--- src/rtl/fpu_pkg.sv ---
// Shared definitions for the iterative FPU family: rounding-mode and
// operation encodings, the controller state type and the exponent bias helper.
package fpu_pkg;

    localparam logic [1:0] RM_RNE = 2'b00;
    localparam logic [1:0] RM_RTZ = 2'b01;
    localparam logic [1:0] RM_RTP = 2'b10;
    localparam logic [1:0] RM_RTN = 2'b11;

    localparam logic OP_MUL = 1'b0;
    localparam logic OP_DIV = 1'b1;

    typedef enum logic [2:0] {
        ST_IDLE,
        ST_UNPACK,
        ST_ITER,
        ST_NORM,
        ST_ROUND,
        ST_DONE
    } state_e;

    // Exponent bias for an exp_w-bit exponent field.
    function automatic int bias(input int exp_w);
        return (1 << (exp_w - 1)) - 1;
    endfunction

endpackage

--- src/rtl/fpu_round.sv ---
// Combinational rounder: takes a normalised mantissa with guard/round/sticky,
// applies the rounding mode, renormalises on carry-out and packs the result,
// saturating to inf / max-finite on overflow and flushing to zero on underflow.
module fpu_round
    import fpu_pkg::*;
#(
    parameter int EXP_W = 8,
    parameter int MAN_W = 23
) (
    input  logic                   sign,
    input  logic signed [EXP_W+1:0] exp_in,
    input  logic [MAN_W+3:0]       man_grs,    // {hidden, fraction, guard, round, sticky}
    input  logic [1:0]             round_mode,
    output logic [EXP_W+MAN_W:0]   y,
    output logic                   overflow
);

    localparam logic signed [EXP_W+1:0] EXP_MAX  = $signed({2'b00, {EXP_W{1'b1}}});
    localparam logic signed [EXP_W+1:0] EXP_ZERO = '0;
    localparam logic signed [EXP_W+1:0] EXP_ONE  = 1;

    logic [MAN_W:0]          man;
    logic                    guard;
    logic                    rest;
    logic                    inc;
    logic [MAN_W+1:0]        sum;
    logic signed [EXP_W+1:0] exp_r;
    logic [MAN_W-1:0]        frac;
    logic                    to_inf;

    // Round increment, carry renormalisation, then range handling.
    always_comb begin
        man   = man_grs[MAN_W+3:3];
        guard = man_grs[2];
        rest  = man_grs[1] | man_grs[0];
        case (round_mode)
            RM_RNE:  inc = guard & (rest | man[0]);
            RM_RTZ:  inc = 1'b0;
            RM_RTP:  inc = ~sign & (guard | rest);
            default: inc = sign & (guard | rest);
        endcase
        sum   = {1'b0, man} + {{(MAN_W+1){1'b0}}, inc};
        exp_r = exp_in;
        frac  = sum[MAN_W-1:0];
        if (sum[MAN_W+1]) begin
            exp_r = exp_in + EXP_ONE;
            frac  = sum[MAN_W:1];
        end
        to_inf = (round_mode == RM_RNE) ||
                 ((round_mode == RM_RTP) && !sign) ||
                 ((round_mode == RM_RTN) && sign);
        overflow = 1'b0;
        y        = '0;
        if (exp_r >= EXP_MAX) begin
            overflow = 1'b1;
            if (to_inf) y = {sign, {EXP_W{1'b1}}, {MAN_W{1'b0}}};
            else        y = {sign, {(EXP_W-1){1'b1}}, 1'b0, {MAN_W{1'b1}}};
        end else if (exp_r <= EXP_ZERO) begin
            y = {sign, {(EXP_W+MAN_W){1'b0}}};
        end else begin
            y = {sign, exp_r[EXP_W-1:0], frac};
        end
    end

endmodule

--- src/rtl/fpu_iter.sv ---
// Iterative floating-point multiply/divide with valid/ready handshake.
// Multiply is shift-add, divide is restoring; one mantissa bit per cycle.
// Subnormal inputs are treated as signed zero.
// Build option: define FPU_STICKY_FLAGS_EN to add flag_clear and the
// sticky_error / sticky_overflow accumulators.
module fpu_iter
    import fpu_pkg::*;
#(
    parameter int EXP_W = 8,
    parameter int MAN_W = 23
) (
    input  logic                 clk,
    input  logic                 reset,
    input  logic                 in_valid,
    output logic                 in_ready,
    input  logic                 op,
    input  logic [1:0]           round_mode,
    input  logic [EXP_W+MAN_W:0] A,
    input  logic [EXP_W+MAN_W:0] B,
    output logic                 out_valid,
    input  logic                 out_ready,
`ifdef FPU_STICKY_FLAGS_EN
    input  logic                 flag_clear,
    output logic                 sticky_error,
    output logic                 sticky_overflow,
`endif
    output logic [EXP_W+MAN_W:0] Y,
    output logic                 error,
    output logic                 overflow
);

    localparam int W     = 1 + EXP_W + MAN_W;
    localparam int M     = MAN_W + 1;
    localparam int N_MUL = MAN_W + 1;
    localparam int N_DIV = MAN_W + 3;
    localparam int CW    = $clog2(N_DIV + 1);
    localparam logic signed [EXP_W+1:0] BIAS_S = (EXP_W+2)'(bias(EXP_W));
    localparam logic signed [EXP_W+1:0] ONE_S  = 1;
    localparam logic [W-1:0] QNAN = {1'b0, {EXP_W{1'b1}}, 1'b1, {(MAN_W-1){1'b0}}};

    state_e state_q, state_d;

    logic                    op_q, op_d;
    logic [1:0]              rm_q, rm_d;
    logic [W-1:0]            a_q, a_d, b_q, b_d;
    logic [M-1:0]            ma_q, ma_d, mb_q, mb_d;
    logic                    sign_q, sign_d;
    logic signed [EXP_W+1:0] exp_q, exp_d;
    logic [2*M-1:0]          acc_q, acc_d;
    logic [M:0]              rem_q, rem_d;
    logic [CW-1:0]           cnt_q, cnt_d;
    logic [MAN_W+3:0]        mgrs_q, mgrs_d;
    logic [W-1:0]            y_q, y_d;
    logic                    err_q, err_d, ovf_q, ovf_d;

    logic [EXP_W-1:0] exp_a, exp_b;
    logic [MAN_W-1:0] frac_a, frac_b;
    logic             nan_a, nan_b, inf_a, inf_b, zero_a, zero_b;
    logic             res_sign, invalid, is_inf, is_zero, special;
    logic [W-1:0]     special_y;

    logic [M:0]       mul_sum;
    logic             div_ge;
    logic [M:0]       rem_sel;
    logic [2*M-1:0]   norm_p;
    logic [N_DIV-1:0] quo, norm_quo;

    logic [W-1:0]     rnd_y;
    logic             rnd_ovf;

    // State register.
    always_ff @(posedge clk) begin
        if (reset) state_q <= ST_IDLE;
        else       state_q <= state_d;
    end

    // Next-state logic.
    always_comb begin
        state_d = state_q;
        case (state_q)
            ST_IDLE:   if (in_valid) state_d = ST_UNPACK;
            ST_UNPACK: state_d = special ? ST_DONE : ST_ITER;
            ST_ITER:   if (cnt_q == CW'(1)) state_d = ST_NORM;
            ST_NORM:   state_d = ST_ROUND;
            ST_ROUND:  state_d = ST_DONE;
            ST_DONE:   if (out_ready) state_d = ST_IDLE;
            default:   state_d = ST_IDLE;
        endcase
    end

    // Handshake outputs; in_ready is held low while reset is asserted.
    always_comb begin
        in_ready  = (state_q == ST_IDLE) && !reset;
        out_valid = (state_q == ST_DONE);
    end

    // Operand decode and special-case classification.
    always_comb begin
        exp_a    = a_q[W-2:MAN_W];
        exp_b    = b_q[W-2:MAN_W];
        frac_a   = a_q[MAN_W-1:0];
        frac_b   = b_q[MAN_W-1:0];
        nan_a    = (exp_a == '1) && (frac_a != '0);
        nan_b    = (exp_b == '1) && (frac_b != '0);
        inf_a    = (exp_a == '1) && (frac_a == '0);
        inf_b    = (exp_b == '1) && (frac_b == '0);
        zero_a   = (exp_a == '0);
        zero_b   = (exp_b == '0);
        res_sign = a_q[W-1] ^ b_q[W-1];
        if (op_q == OP_MUL) begin
            invalid = nan_a | nan_b | (zero_a & inf_b) | (inf_a & zero_b);
            is_inf  = inf_a | inf_b;
            is_zero = zero_a | zero_b;
        end else begin
            invalid = nan_a | nan_b | (zero_b & ~inf_a) | (inf_a & inf_b);
            is_inf  = inf_a;
            is_zero = zero_a | inf_b;
        end
        special = invalid | is_inf | is_zero;
        if (invalid)     special_y = QNAN;
        else if (is_inf) special_y = {res_sign, {EXP_W{1'b1}}, {MAN_W{1'b0}}};
        else             special_y = {res_sign, {(W-1){1'b0}}};
    end

    // Datapath next-state: capture, unpack, iterate, normalise, round.
    always_comb begin
        op_d   = op_q;
        rm_d   = rm_q;
        a_d    = a_q;
        b_d    = b_q;
        ma_d   = ma_q;
        mb_d   = mb_q;
        sign_d = sign_q;
        exp_d  = exp_q;
        acc_d  = acc_q;
        rem_d  = rem_q;
        cnt_d  = cnt_q;
        mgrs_d = mgrs_q;
        y_d    = y_q;
        err_d  = err_q;
        ovf_d  = ovf_q;

        mul_sum  = {1'b0, acc_q[2*M-1:M]} + (acc_q[0] ? {1'b0, ma_q} : '0);
        div_ge   = rem_q >= {1'b0, mb_q};
        rem_sel  = div_ge ? (rem_q - {1'b0, mb_q}) : rem_q;
        norm_p   = acc_q[2*M-1] ? acc_q : {acc_q[2*M-2:0], 1'b0};
        quo      = acc_q[N_DIV-1:0];
        norm_quo = quo[N_DIV-1] ? quo : {quo[N_DIV-2:0], 1'b0};

        case (state_q)
            ST_IDLE: begin
                if (in_valid) begin
                    op_d = op;
                    rm_d = round_mode;
                    a_d  = A;
                    b_d  = B;
                end
            end
            ST_UNPACK: begin
                sign_d = res_sign;
                ma_d   = {1'b1, frac_a};
                mb_d   = {1'b1, frac_b};
                if (op_q == OP_MUL) begin
                    exp_d = $signed({2'b00, exp_a}) + $signed({2'b00, exp_b}) - BIAS_S;
                    acc_d = {{M{1'b0}}, 1'b1, frac_b};
                    cnt_d = CW'(N_MUL);
                end else begin
                    exp_d = $signed({2'b00, exp_a}) - $signed({2'b00, exp_b}) + BIAS_S;
                    acc_d = '0;
                    cnt_d = CW'(N_DIV);
                end
                rem_d = {2'b01, frac_a};
                if (special) begin
                    y_d   = special_y;
                    err_d = invalid;
                    ovf_d = 1'b0;
                end
            end
            ST_ITER: begin
                cnt_d = cnt_q - 1'b1;
                if (op_q == OP_MUL) begin
                    acc_d = {mul_sum, acc_q[M-1:1]};
                end else begin
                    acc_d = {acc_q[2*M-2:0], div_ge};
                    rem_d = {rem_sel[M-1:0], 1'b0};
                end
            end
            ST_NORM: begin
                if (op_q == OP_MUL) begin
                    mgrs_d = {norm_p[2*M-1:M], norm_p[M-1], norm_p[M-2], |norm_p[M-3:0]};
                    if (acc_q[2*M-1]) exp_d = exp_q + ONE_S;
                end else begin
                    // Only guard is known exactly; round folds into sticky via the remainder.
                    mgrs_d = {norm_quo[N_DIV-1:2], norm_quo[1], norm_quo[0], |rem_q};
                    if (!quo[N_DIV-1]) exp_d = exp_q - ONE_S;
                end
            end
            ST_ROUND: begin
                y_d   = rnd_y;
                ovf_d = rnd_ovf;
                err_d = 1'b0;
            end
            ST_DONE: begin
                if (out_ready) begin
                    y_d   = '0;
                    err_d = 1'b0;
                    ovf_d = 1'b0;
                end
            end
            default: ;
        endcase
    end

    // Datapath registers.
    always_ff @(posedge clk) begin
        if (reset) begin
            op_q   <= OP_MUL;
            rm_q   <= RM_RNE;
            a_q    <= '0;
            b_q    <= '0;
            ma_q   <= '0;
            mb_q   <= '0;
            sign_q <= 1'b0;
            exp_q  <= '0;
            acc_q  <= '0;
            rem_q  <= '0;
            cnt_q  <= '0;
            mgrs_q <= '0;
            y_q    <= '0;
            err_q  <= 1'b0;
            ovf_q  <= 1'b0;
        end else begin
            op_q   <= op_d;
            rm_q   <= rm_d;
            a_q    <= a_d;
            b_q    <= b_d;
            ma_q   <= ma_d;
            mb_q   <= mb_d;
            sign_q <= sign_d;
            exp_q  <= exp_d;
            acc_q  <= acc_d;
            rem_q  <= rem_d;
            cnt_q  <= cnt_d;
            mgrs_q <= mgrs_d;
            y_q    <= y_d;
            err_q  <= err_d;
            ovf_q  <= ovf_d;
        end
    end

    fpu_round #(
        .EXP_W(EXP_W),
        .MAN_W(MAN_W)
    ) u_round (
        .sign      (sign_q),
        .exp_in    (exp_q),
        .man_grs   (mgrs_q),
        .round_mode(rm_q),
        .y         (rnd_y),
        .overflow  (rnd_ovf)
    );

    assign Y        = y_q;
    assign error    = err_q;
    assign overflow = ovf_q;

`ifdef FPU_STICKY_FLAGS_EN
    logic sticky_err_q, sticky_err_d, sticky_ovf_q, sticky_ovf_d;

    // Sticky accumulation; a set on the handshake overrides a coincident clear.
    always_comb begin
        sticky_err_d = flag_clear ? 1'b0 : sticky_err_q;
        sticky_ovf_d = flag_clear ? 1'b0 : sticky_ovf_q;
        if ((state_q == ST_DONE) && out_ready) begin
            sticky_err_d = sticky_err_d | err_q;
            sticky_ovf_d = sticky_ovf_d | ovf_q;
        end
    end

    // Sticky flag registers.
    always_ff @(posedge clk) begin
        if (reset) begin
            sticky_err_q <= 1'b0;
            sticky_ovf_q <= 1'b0;
        end else begin
            sticky_err_q <= sticky_err_d;
            sticky_ovf_q <= sticky_ovf_d;
        end
    end

    assign sticky_error    = sticky_err_q;
    assign sticky_overflow = sticky_ovf_q;
`endif

endmodule

--- config.mk ---
export PLATFORM = ihp-sg13g2
export DESIGN_NAME = fpu_iter
export DESIGN_NICKNAME = d
export VERILOG_FILES = /design/src/rtl/fpu_pkg.sv /design/src/rtl/fpu_round.sv /design/src/rtl/fpu_iter.sv
export SDC_FILE = /design/constraint.sdc
export NUM_CORES = 1
export LEC_CHECK = 0
export ABC_AREA = 1
export BUFFER_PORTS_ARGS = -buffer_cell sg13g2_buf_2
export CORE_UTILIZATION = 51
export DETAILED_ROUTE_END_ITERATION = 6
export GPL_TIMING_DRIVEN = 0
export PLACE_DENSITY = 0.73
export SYNTH_ARGS = -nofsm -noshare
export SYNTH_HDL_FRONTEND = slang
export SYNTH_HIERARCHICAL = 1
export SYNTH_SLANG_ARGS = --single-unit
--- constraint.sdc ---
create_clock -name clk -period 2.96 [get_ports clk]
set_clock_uncertainty 0.2 [all_clocks]
set_input_delay 0.148 -clock clk [delete_from_list [all_inputs] [get_ports clk]]
set_output_delay 0.148 -clock clk [all_outputs]
set_load 0.05 [all_outputs]
# [Word level (Yosys, flattened, before mapping)]
# Index checks and enable logic that the tools add are counted.
[op_classes] n_lt_le_gt_ge=3 mux=42 n_eq_ne=18 n_bitwise=23 n_reduce_logical=29 n_addsub=10
[op_table] cell="2-to-1 mux 24 bit" n=4
[op_table] cell="2-to-1 mux 32 bit" n=3
[op_table] cell="2-to-1 mux 48 bit" n=2
[op_table] cell="one-hot mux 32 bit (3 select lines)" n=1
[op_table] cell="one-hot mux 48 bit (2 select lines)" n=1
[op_table] cell="2-to-1 mux 31 bit" n=3
[op_table] cell="2-to-1 mux 10 bit" n=5
[op_table] cell="one-hot mux 25 bit (2 select lines)" n=1
[op_table] cell="logical NOT 23 bit" n=2
[op_table] cell="nonzero test 23 bit" n=2
[op_table] cell="2-to-1 mux 27 bit" n=1
[op_table] cell="2-to-1 mux 26 bit" n=1
[op_table] cell="adder 24 x 1 -> 25 bit" n=1
[op_table] cell="adder 24 x 24 -> 25 bit" n=1
[op_table] cell=">= comparator 25 x 24 -> 1 bit" n=1
[op_table] cell="2-to-1 mux 25 bit" n=1
[op_table] cell="OR reduction 25 bit" n=1
[op_table] cell="subtractor 24 bit" n=1
[op_table] cell="2-to-1 mux 23 bit" n=1
[op_table] cell="OR reduction 22 bit" n=1
[op_table] cell="one-hot mux 10 bit (2 select lines)" n=1
[op_table] cell="one-hot mux 3 bit (6 select lines)" n=1
[op_table] cell="equality test 8 bit, second input constant" n=2
[op_table] cell="logical NOT 8 bit" n=2
[op_table] cell="36 further kinds" n=85
[word_totals] reg_bits=268 out_inout_bits=36

# [Depth between registers and ports, before layout]
# Gate-level depths: netlist of run 1.
[logic_depth] word_depth=11 depth_mapped=32

# [Cells and area by module]
# Netlist of run 1, hierarchy kept.
[modules_own_cells] module="fpu_iter" area_per_inst_um2=30483.1 cells_per_inst=2188 n_inst=1
[modules_own_cells] module="fpu_round" area_per_inst_um2=1868.8 cells_per_inst=204 n_inst=1

# [Worst setup path after synthesis of run 1]
# Ideal clock, no wire load.
[synth_path] path_kind="register to register" from="register mgrs_q[3]" to="register y_q[22], in the netlist Y[22]" setup_time_ns=0.123 required_ns=2.637 path_slack_ns=-0.112 path_stages_with_launch=26 arrival_ns=2.749 path_buffers=2 period_less_slack_ns=3.072 path_cell_list="dfrbpq_1 inv_2 nand2_1 nand2_2 nand2_1 nand4_1 nor3_2 nand4_1 nor3_2 nand4_1 nor3_2 nand4_1 nor2_2 nand2_1 nor2_1 nand2_1 xor2_1 nor2b_1 buf_2 buf_2 nand3_1 nand2_1 nand2_1 a21oi_1 a21oi_1 nor2_1"
[synth_between] elab_chain_len=9 elab_cells_between_ends=11 cone_classes="add/sub (1); order compare (2); mux (6); bitwise (2)"
[synth_lines] element="start, declared" line_no="fpu_iter.sv:52" text="logic [MAN_W+3:0] mgrs_q, mgrs_d;"
[synth_lines] element="start signal, assigned" line_no="fpu_iter.sv:244" text="mgrs_q <= mgrs_d;"
[synth_lines] element="bitwise OR 1 bit" line_no="fpu_round.sv:37" text="RM_RNE: inc = guard & (rest | man[0]);"
[synth_lines] element="bitwise AND 1 bit" line_no="fpu_round.sv:37"
[synth_lines] element="one-hot mux 1 bit (3 select lines)" line_no="fpu_round.sv:36" text="case (round_mode)"
[synth_lines] element="adder 24 x 1 -> 25 bit (*)" line_no="fpu_round.sv:42" text="sum = {1'b0, man} + {{(MAN_W+1){1'b0}}, inc};"
[synth_lines] element="2-to-1 mux 10 bit" line_no="fpu_round.sv:45" text="if (sum[MAN_W+1]) begin"
[synth_lines] element="<= comparator 10 x 1 -> 1 bit" line_no="fpu_round.sv:58" text="end else if (exp_r <= EXP_ZERO) begin"
[synth_lines] element="2-to-1 mux 31 bit" line_no="fpu_round.sv:58"
[synth_lines] element="2-to-1 mux 31 bit (*)" line_no="fpu_round.sv:54" text="if (exp_r >= EXP_MAX) begin"
[synth_lines] element="named net rnd_y[22]" line_no="fpu_iter.sv:68" text="logic [W-1:0] rnd_y;"
[synth_lines] element="one-hot mux 32 bit (3 select lines) (*)" line_no="fpu_iter.sv:150" text="case (state_q)"
[synth_lines] element="end signal, assigned" line_no="fpu_iter.sv:245" text="y_q <= y_d;"
[synth_lines] element="end, declared" line_no="fpu_iter.sv:53" text="logic [W-1:0] y_q, y_d;"
# The timed path passes the listed nets; every way through them passes the cells marked *.
# A chain may end at the register's enable or synchronous reset.

# [Worst setup path after layout of run 1]
[layout_path] from="register rm_q[1]" to="register y_q[19], in the netlist Y[19]"
[layout_between] elab_chain_len=8 elab_cells_between_ends=18 cone_classes="add/sub (1); order compare (2); eq/ne (3); mux (7); reduce/logical (5)"
[layout_lines] element="start, declared" line_no="fpu_iter.sv:44" text="logic [1:0] rm_q, rm_d;"
[layout_lines] element="start signal, assigned" line_no="fpu_iter.sv:234" text="rm_q <= rm_d;"
[layout_lines] element="equality test 2 bit (tied with other cells)" line_no="fpu_round.sv:36, fpu_round.sv:50"
[layout_lines] element="one-hot mux 1 bit (3 select lines)" line_no="fpu_round.sv:36"
[layout_lines] element="adder 24 x 1 -> 25 bit" line_no="fpu_round.sv:42"
[layout_lines] element="2-to-1 mux 10 bit" line_no="fpu_round.sv:45"
[layout_lines] element="<= comparator 10 x 1 -> 1 bit" line_no="fpu_round.sv:58"
[layout_lines] element="2-to-1 mux 31 bit" line_no="fpu_round.sv:58"
[layout_lines] element="2-to-1 mux 31 bit (*)" line_no="fpu_round.sv:54"
[layout_lines] element="named net rnd_y[19]" line_no="fpu_iter.sv:68"
[layout_lines] element="one-hot mux 32 bit (3 select lines) (*)" line_no="fpu_iter.sv:150"
# Marked as above.

==> qor.csv, run 1 <==
stage;metric;value;unit
outcome;status;complete, but fails checks;
outcome;violations;negative setup slack;
drt;first_pass_iters;5;
power_and_ir_drop;p_clk_share;17.3;%
floorplanning;num_rows;66;
power_and_ir_drop;p_comb_share;47.8;%
power_and_ir_drop;intPower;12.7;mW
setup_path;reg2reg_slack;-310;ps
power_and_ir_drop;p_per_area;473;nW/um^2
floorplanning;io_pins;107;
placement;preCtsSetupSlack;-989;ps
global_route;grt_pass1_vias;18299;
synthesis;synth_top_cell_by_area;dfrbpq_1;
power_and_ir_drop;switchingPower;6.93;mW
setup_path;cp.required;2940;ps
synthesis;synth_top_area_share;40.4;%
setup_path;cp_slowest_cell;nor3_1;
sta;rsz0062_at_grt;yes;
sta;worst_hold_slack;37.9;ps
power_and_ir_drop;vdd_drop_max;13.2;mV
cells_and_area;layout_common_cells;370 x buf_1, 362 x a21oi_1, 312 x o21ai_1;
synthesis;synth_area_per_cell;13.5;sq um
floorplanning;core_region_area;62700;sq um
placement;placed_area;36300;sq um
floorplanning;initial_utilization;51.6;%
drt;routed_wirelength;88.8;mm
setup_path;cp.arrival;3250;ps
setup_path;path_max_fanout;7;
cells_and_area;regArea;13100;sq um
floorplanning;tapCellCount;0;
global_route;track_usage;13.7;%
synthesis;synthesis.area;32400;sq um
sta;worstMarginPinSlew;592;ps
clock_network;cts_tree;done;
synthesis;synth-seq-cells;267;
setup_path;crit_type;reg2reg;
sta;drv_fanout;0;
setup_path;max_stage_delay;290;ps
synthesis;ys_warn_count;4;
clock_network;cts_made_buffers;43;
placement;portBuffers;105;
placement;finalWeightedCongestion;0.525;
sta;setup_viol;30;
synthesis;syn_inst;2392;
drt;drt-wirelength-per-cell;28.2;um
drt;drt_iter0_drc;1519;
global_route;grt_pass1_wl;131;mm
cells_and_area;area_growth;28.3;%
sta;slew_viol_final;0;
cells_and_area;nNetsFinal;3211;
drt;ant_nets;0;
power_and_ir_drop;total_leakage_power;1610;nW
cells_and_area;n_fill_cell;3161;
placement;hpwlAfterDp;67.8;mm
cells_and_area;fin_area;41500;sq um
sta;max_freq;306;MHz
cells_and_area;drive_gt1_share;13.4;%
sta;worst_slack;-306;ps
drt;drc;0;
setup_path;cp-start-kind;flop;
clock_network;clock-root-buffer;buf_8;
synthesis;ys_top_cells_by_area;dfrbpq_1 40%, a21oi_1 11%, o21ai_1 8.7%, nand2_1 5.5%, inv_1 4.9%;
clock_network;cts_buffer_depth;3;
cells_and_area;num_antenna_cells;0;
sta;fin_setup_tns;-6730;ps
setup_path;endpoint_kind;flop;
global_route;grt_max_degree;9;
cells_and_area;finalNonFillerCells;3145;
floorplanning;die_x;287;um
power_and_ir_drop;p_seq_share;34.9;%
global_route;overflow;0;
synthesis;synth_seq_area_share;40.4;%
synthesis;synth_cell_types;39;
cells_and_area;final_common_cell;buf_1;
floorplanning;fp.dieArea;82300;sq um
worst_hold_path;hp-class;in2reg;
drt;vias_per_cell;6.16;
sta;min_period;3270;ps
sta;period_share;110;%
floorplanning;die_h;287;um
placement;dp_cells;2899;
clock_network;cts_sinks;267;
clock_network;clock_latency;320;ps
cells_and_area;multi_input_area;15200;sq um
drt;vias;19365;
run;cap_viol_max_count;0;
power_and_ir_drop;swShare;35.3;%
sta;hold_viol;0;
global_route;antenna_found_initial;0;
cells_and_area;fin_util;66.2;%
clock_network;htreeDepth;3;
clock_network;clkTransAtPathRegs;30;ps
power_and_ir_drop;p_total;19.6;mW
sta;slew_headroom;76.4;%
==> worst max-delay path, delay by kind of cell (launching register included) <==
kind / cells / cell delay (ps)
AO/OA/AOI/OAI: 1 / 70
buffers and inverters: 8 / 760
flip-flops: 1 / 210
AND/OR/NAND/NOR: 21 / 1880
==> synthesized netlist by cell type, drive strengths merged <==
cell type      n
a21oi        394
o21ai        312
inv          300
nand2        285
dfrbpq       267
buf          207
nor2         184
nand3         81
a22oi         66
nor3          62
xnor2         53
xor2          33
nand2b        30
nor2b         29
nand4         26
nor4          18
a221oi        17
and2          13
a21o           7
nand3b         3
and3           1
dlygate4sd2    1
or2            1
or4            1
tiehi          1
==> cell families (layout without fill, tap and decap cells) <==
group	Yosys count	count (layout)	synth area share, %
AO/OA/AOI/OAI	796	796	23.2
XOR/XNOR	86	86	3.86
buffers and inverters	508	995	13.7
flip-flops	267	267	40.4
other	1	267	0.0224
AND/OR/NAND/NOR	734	734	18.9
==> what timing repair did <==
action	in CTS	in global routing
gates cloned	0	0
pin swaps	41	50
endpoints found under the hold margin	78	0
resized for setup	91	87
setup endpoints to repair	55	63
hold buffers	69	0
setup buffers	119	52
==> metal layers <==
| layer | routed length (um) | global-route usage [%] | up-vias | share of wire [%] |
|---|---|---|---|---|
| Metal5 | 514 | 0.160 | - | 0.58 |
| Metal4 | 5900 | 0.546 | 33 | 6.6 |
| Metal3 | 38800 | 21.9 | 1013 | 44 |
| Metal2 | 43600 | 33.3 | 8911 | 49 |
| Metal1 | - | - | 9408 | - |
==> sequential cells by signal (all words and copies together), names as in the netlist, 5 cells and up <==
name and count:
mgrs_q 27, cnt_q 5, a_q 32, Y 32
acc_q 48, mb_q 23, rem_q 25, b_q 32
exp_q 10, ma_q 24
==> final timing paths <==
kind                                start  cells after the start    endpoint
worst min-delay path            out_ready                      5  state_q[0]
worst max-delay path              rm_q[1]                     30       Y[19]
worst min register to register    a_q[31]                      2     a_q[31]
worst max register to register    rm_q[1]                     30       Y[19]
==> layout make-up <==
type	count	share of cell area [%]
multi-input cells	1616	36.6
inverters	300	4.15
flip-flops and latches	267	31.5
plain buffers	202	6.50
clock buffers	50	4.99
tie cells	267	4.67
repair buffers	443	11.5
==> power by group through the flow <==
stage | combinational, mW | sequential [mW] | clock, mW
CTS | 8.34 | 6.83 | 3.40
floorplan | 5.61 | 6.73 | 0
detailed placement | 7.74 | 6.86 | 0
global route | 10.1 | 6.92 | 3.54
global placement | 7.19 | 6.84 | 0
finish | 9.39 | 6.85 | 3.40
Power figures use the tool's default switching activity.
==> run 2: changes to the inputs <==
Settings changed: ABC_AREA 1 to 0, PLACE_DENSITY 0.73 to 0.72.
Clock period 2.96 ns to 2.91 ns, I/O delays scaled along.
==> qor.csv, run 2 <==
stage;metric;value;unit
global_route;antenna_found_initial;1;
synthesis;ys_top_cells_by_area;dfrbpq_1 38%, nand2_1 8.0%, a21oi_1 7.8%, buf_1 5.4%, nor2_1 4.8%;
sta;drv_fanout;0;
setup_path;reg2reg_slack;190;ps
sta;rsz0062_at_grt;no;
placement;finalWeightedCongestion;0.547;
outcome;status;finished, final reports clean;
global_route;grt_pass1_wl;141;mm
worst_hold_path;hold_start;reset;
global_route;grt_max_degree;9;
synthesis;synth_area_per_cell;13.5;sq um
setup_path;crit_type;reg2reg;
power_and_ir_drop;total_leakage_power;1690;nW
synthesis;ys_warn_count;4;
synthesis;synth-compound-area-share;19.0;%
sta;min_period;2720;ps
cells_and_area;nNetsFinal;3258;
setup_path;cp.required;2890;ps
worst_hold_path;min_path_cells;3;
cells_and_area;area_growth;21.8;%
clock_network;cts_buffer_depth;3;
synthesis;synthTopCellsByCount;375 x nand2_1, 291 x a21oi_1, 267 x dfrbpq_1;
placement;portBuffers;105;
sta;slew_headroom;84.2;%
setup_path;critical-path-top-delay-family;buffers and inverters;
drt;metal2Wirelength;44.4;mm
setup_path;cp_slowest_cell;a221oi_1;
cells_and_area;layout_common_cells;418 x buf_1, 375 x nand2_1, 291 x a21oi_1;
clock_network;clock-root-buffer;buf_8;
setup_path;path_max_fanout;8;
power_and_ir_drop;vdd_drop_max;7.24;mV
synthesis;yosysMostFrequentCell;nand2_1;
sta;worstMarginPinSlew;396;ps
floorplanning;die_h;293;um
setup_path;max_stage_delay;200;ps
drt;vias;20347;
setup_path;cp-start-kind;flop;
global_route;grt_pass1_vias;19475;
sta;period_share;93.5;%
drt;drt-wirelength-per-cell;29.2;um
clock_network;cts_made_buffers;43;
setup_path;critPathBufInv;7;
synthesis;synth_top_area_share;38.5;%
setup_path;endpoint_kind;flop;
synthesis;synth_cell_types;36;
sta;fin_setup_tns;0;ps
floorplanning;core_region_area;65300;sq um
setup_path;regToRegEndpoint;rem_q[8];
clock_network;cts_sinks;267;
floorplanning;num_rows;67;
sta;max_freq;368;MHz
clock_network;cts_tree;done;
setup_path;r2r-start;rem_q[12];
cells_and_area;regMostFlops;acc_q;
floorplanning;tapCellCount;0;
cells_and_area;fin_util;63.5;%
synthesis;synth_seq_area_share;38.5;%
clock_network;clock_latency;320;ps
drt;route.metal3.wl;40.6;mm
drt;drt_iter0_drc;1836;
cells_and_area;final_common_cell;buf_1;
synthesis;synth_top_cell_by_area;dfrbpq_1;
setup_path;critPathMostFrequentCell;buf_2;
floorplanning;initial_utilization;52.1;%
synthesis;synthXorXnorAreaFrac;4.87;%
drt;routed_wirelength;93.2;mm
setup_path;cp.arrival;2700;ps
power_and_ir_drop;p_per_area;326;nW/um^2
synthesis;synthFlopType;dfrbpq_1;
cells_and_area;n_fill_cell;3532;
clock_network;htreeDepth;3;
synthesis;synthesis.area;34000;sq um
placement;hpwlAfterDp;74.2;mm
worst_hold_path;hold_path_end;rem_q[20];
clock_network;clkTransAtPathRegs;30;ps
worst_hold_path;hp-class;in2reg;
drt;vias_per_cell;6.37;
cells_and_area;largest_register_ff_count;48;
synthesis;synth-seq-cells;267;
setup_path;critPathLaunch;rem_q[12];
sta;hold_viol;0;
synthesis;synth-simple-area-share;26.7;%
sta;setup_viol;0;
run;cap_viol_max_count;0;
floorplanning;io_pins;107;
synthesis;synth_comb_area_leader;simple AND/OR/NAND/NOR gates;
setup_path;r2r_cells;18;
synthesis;syn_inst;2524;
synthesis;synthMuxAreaShare;2.56;%
cells_and_area;drive_gt1_share;7.49;%
drt;metal4WireLength;8.21;mm
global_route;track_usage;14.0;%
setup_path;path_cells;buf_2, nor2b_1, or3_1, a21oi_1, nor4_1, nand3_1, buf_2, a221oi_1, buf_2, or2_1, buf_8, buf_2, buf_8, buf_4, o21ai_1, xnor2_1, a21oi_1, o21ai_1;
floorplanning;die_x;293;um
sta;slew_viol_final;0;
global_route;overflow;0;
floorplanning;fp.dieArea;86000;sq um
drt;ant_nets;0;
drt;drc;0;
drt;first_pass_iters;5;
-- run 2: area by class of cell --
type	count	area [sq um]	share of cell area, %
antenna	1	5.44	0.0131
clock buffer	50	2070	5.00
tie	267	1940	4.68
buffer	311	2480	5.99
inverter	69	376	0.907
timing repair buffer	352	3420	8.25
sequential	267	13100	31.6
multi-input combinational	1876	18100	43.6
-- run 2: metal layers --
metal / up-vias / track usage, % / part of all wire [%]
Metal1: 9910 / - / -
Metal2: 9358 / 34.1 / 48
Metal3: 1070 / 21.8 / 44
Metal4: 9 / 1.53 / 8.8
Metal5: - / 0 / 0.11
-- run 2: worst max path at each step --
stage,slack [ps],endpoint,cells after the start
final,190,rem_q[8],18
after global routing,30,acc_q[16],16
after CTS,20,rem_q[7],19
after detailed placement,-80,rem_q[7],18
after global placement,410,acc_q[0],13
after floorplan,760,rem_q[22],16
-- run 2: kinds of logic after synthesis --
| family | count (synthesis) |
|---|---|
| AOI/OAI and AO/OA | 647 |
| and+or+nand+nor | 1067 |
| DFF | 267 |
| xor gates and xnor gates | 114 |
| other | 1 |
| muxes | 48 |
| buffers and inverters | 380 |
-- run 2: tightest hold or removal path: stages --
cell and delay, ps:
buf_1 150, nor2_1 130, a21o_1 130
-- run 2: timing repair --
action | in CTS | in global routing
hold buffers | 70 | 0
pin swaps | 0 | 6
setup buffers | 1 | 2
gates resized for setup | 2 | 12
endpoints found under the hold margin | 70 | 0
endpoints found under the setup margin | 7 | 43
-- run 2: report_power, final --
group / internal (mW) / total [mW] / switching [mW]
logic: 1.56 / 4.31 / 2.76
registers: 5.54 / 5.74 / 0.207
clock network: 2.27 / 3.46 / 1.20
total: 9.36 / 13.5 / 4.16
-- run 2: per-stage QoR --
| step | std cells | hold slack (ps) | power (mW) | instance area (sq um) | setup slack [ps] |
|---|---|---|---|---|---|
| after floorplan | 2790 | 51.3 | 8.46 | 35900 | 764 |
| after global placement | 2895 | 91.6 | 9.49 | 36900 | 406 |
| after detailed placement | 3069 | 95.0 | 9.88 | 38200 | -84.6 |
| after CTS | 3190 | 30.3 | 13.4 | 41400 | 17.7 |
| after global routing | 3192 | 59.5 | 14.1 | 41400 | 31.4 |
| final | 3193 | 69.5 | 13.5 | 41400 | 190 |
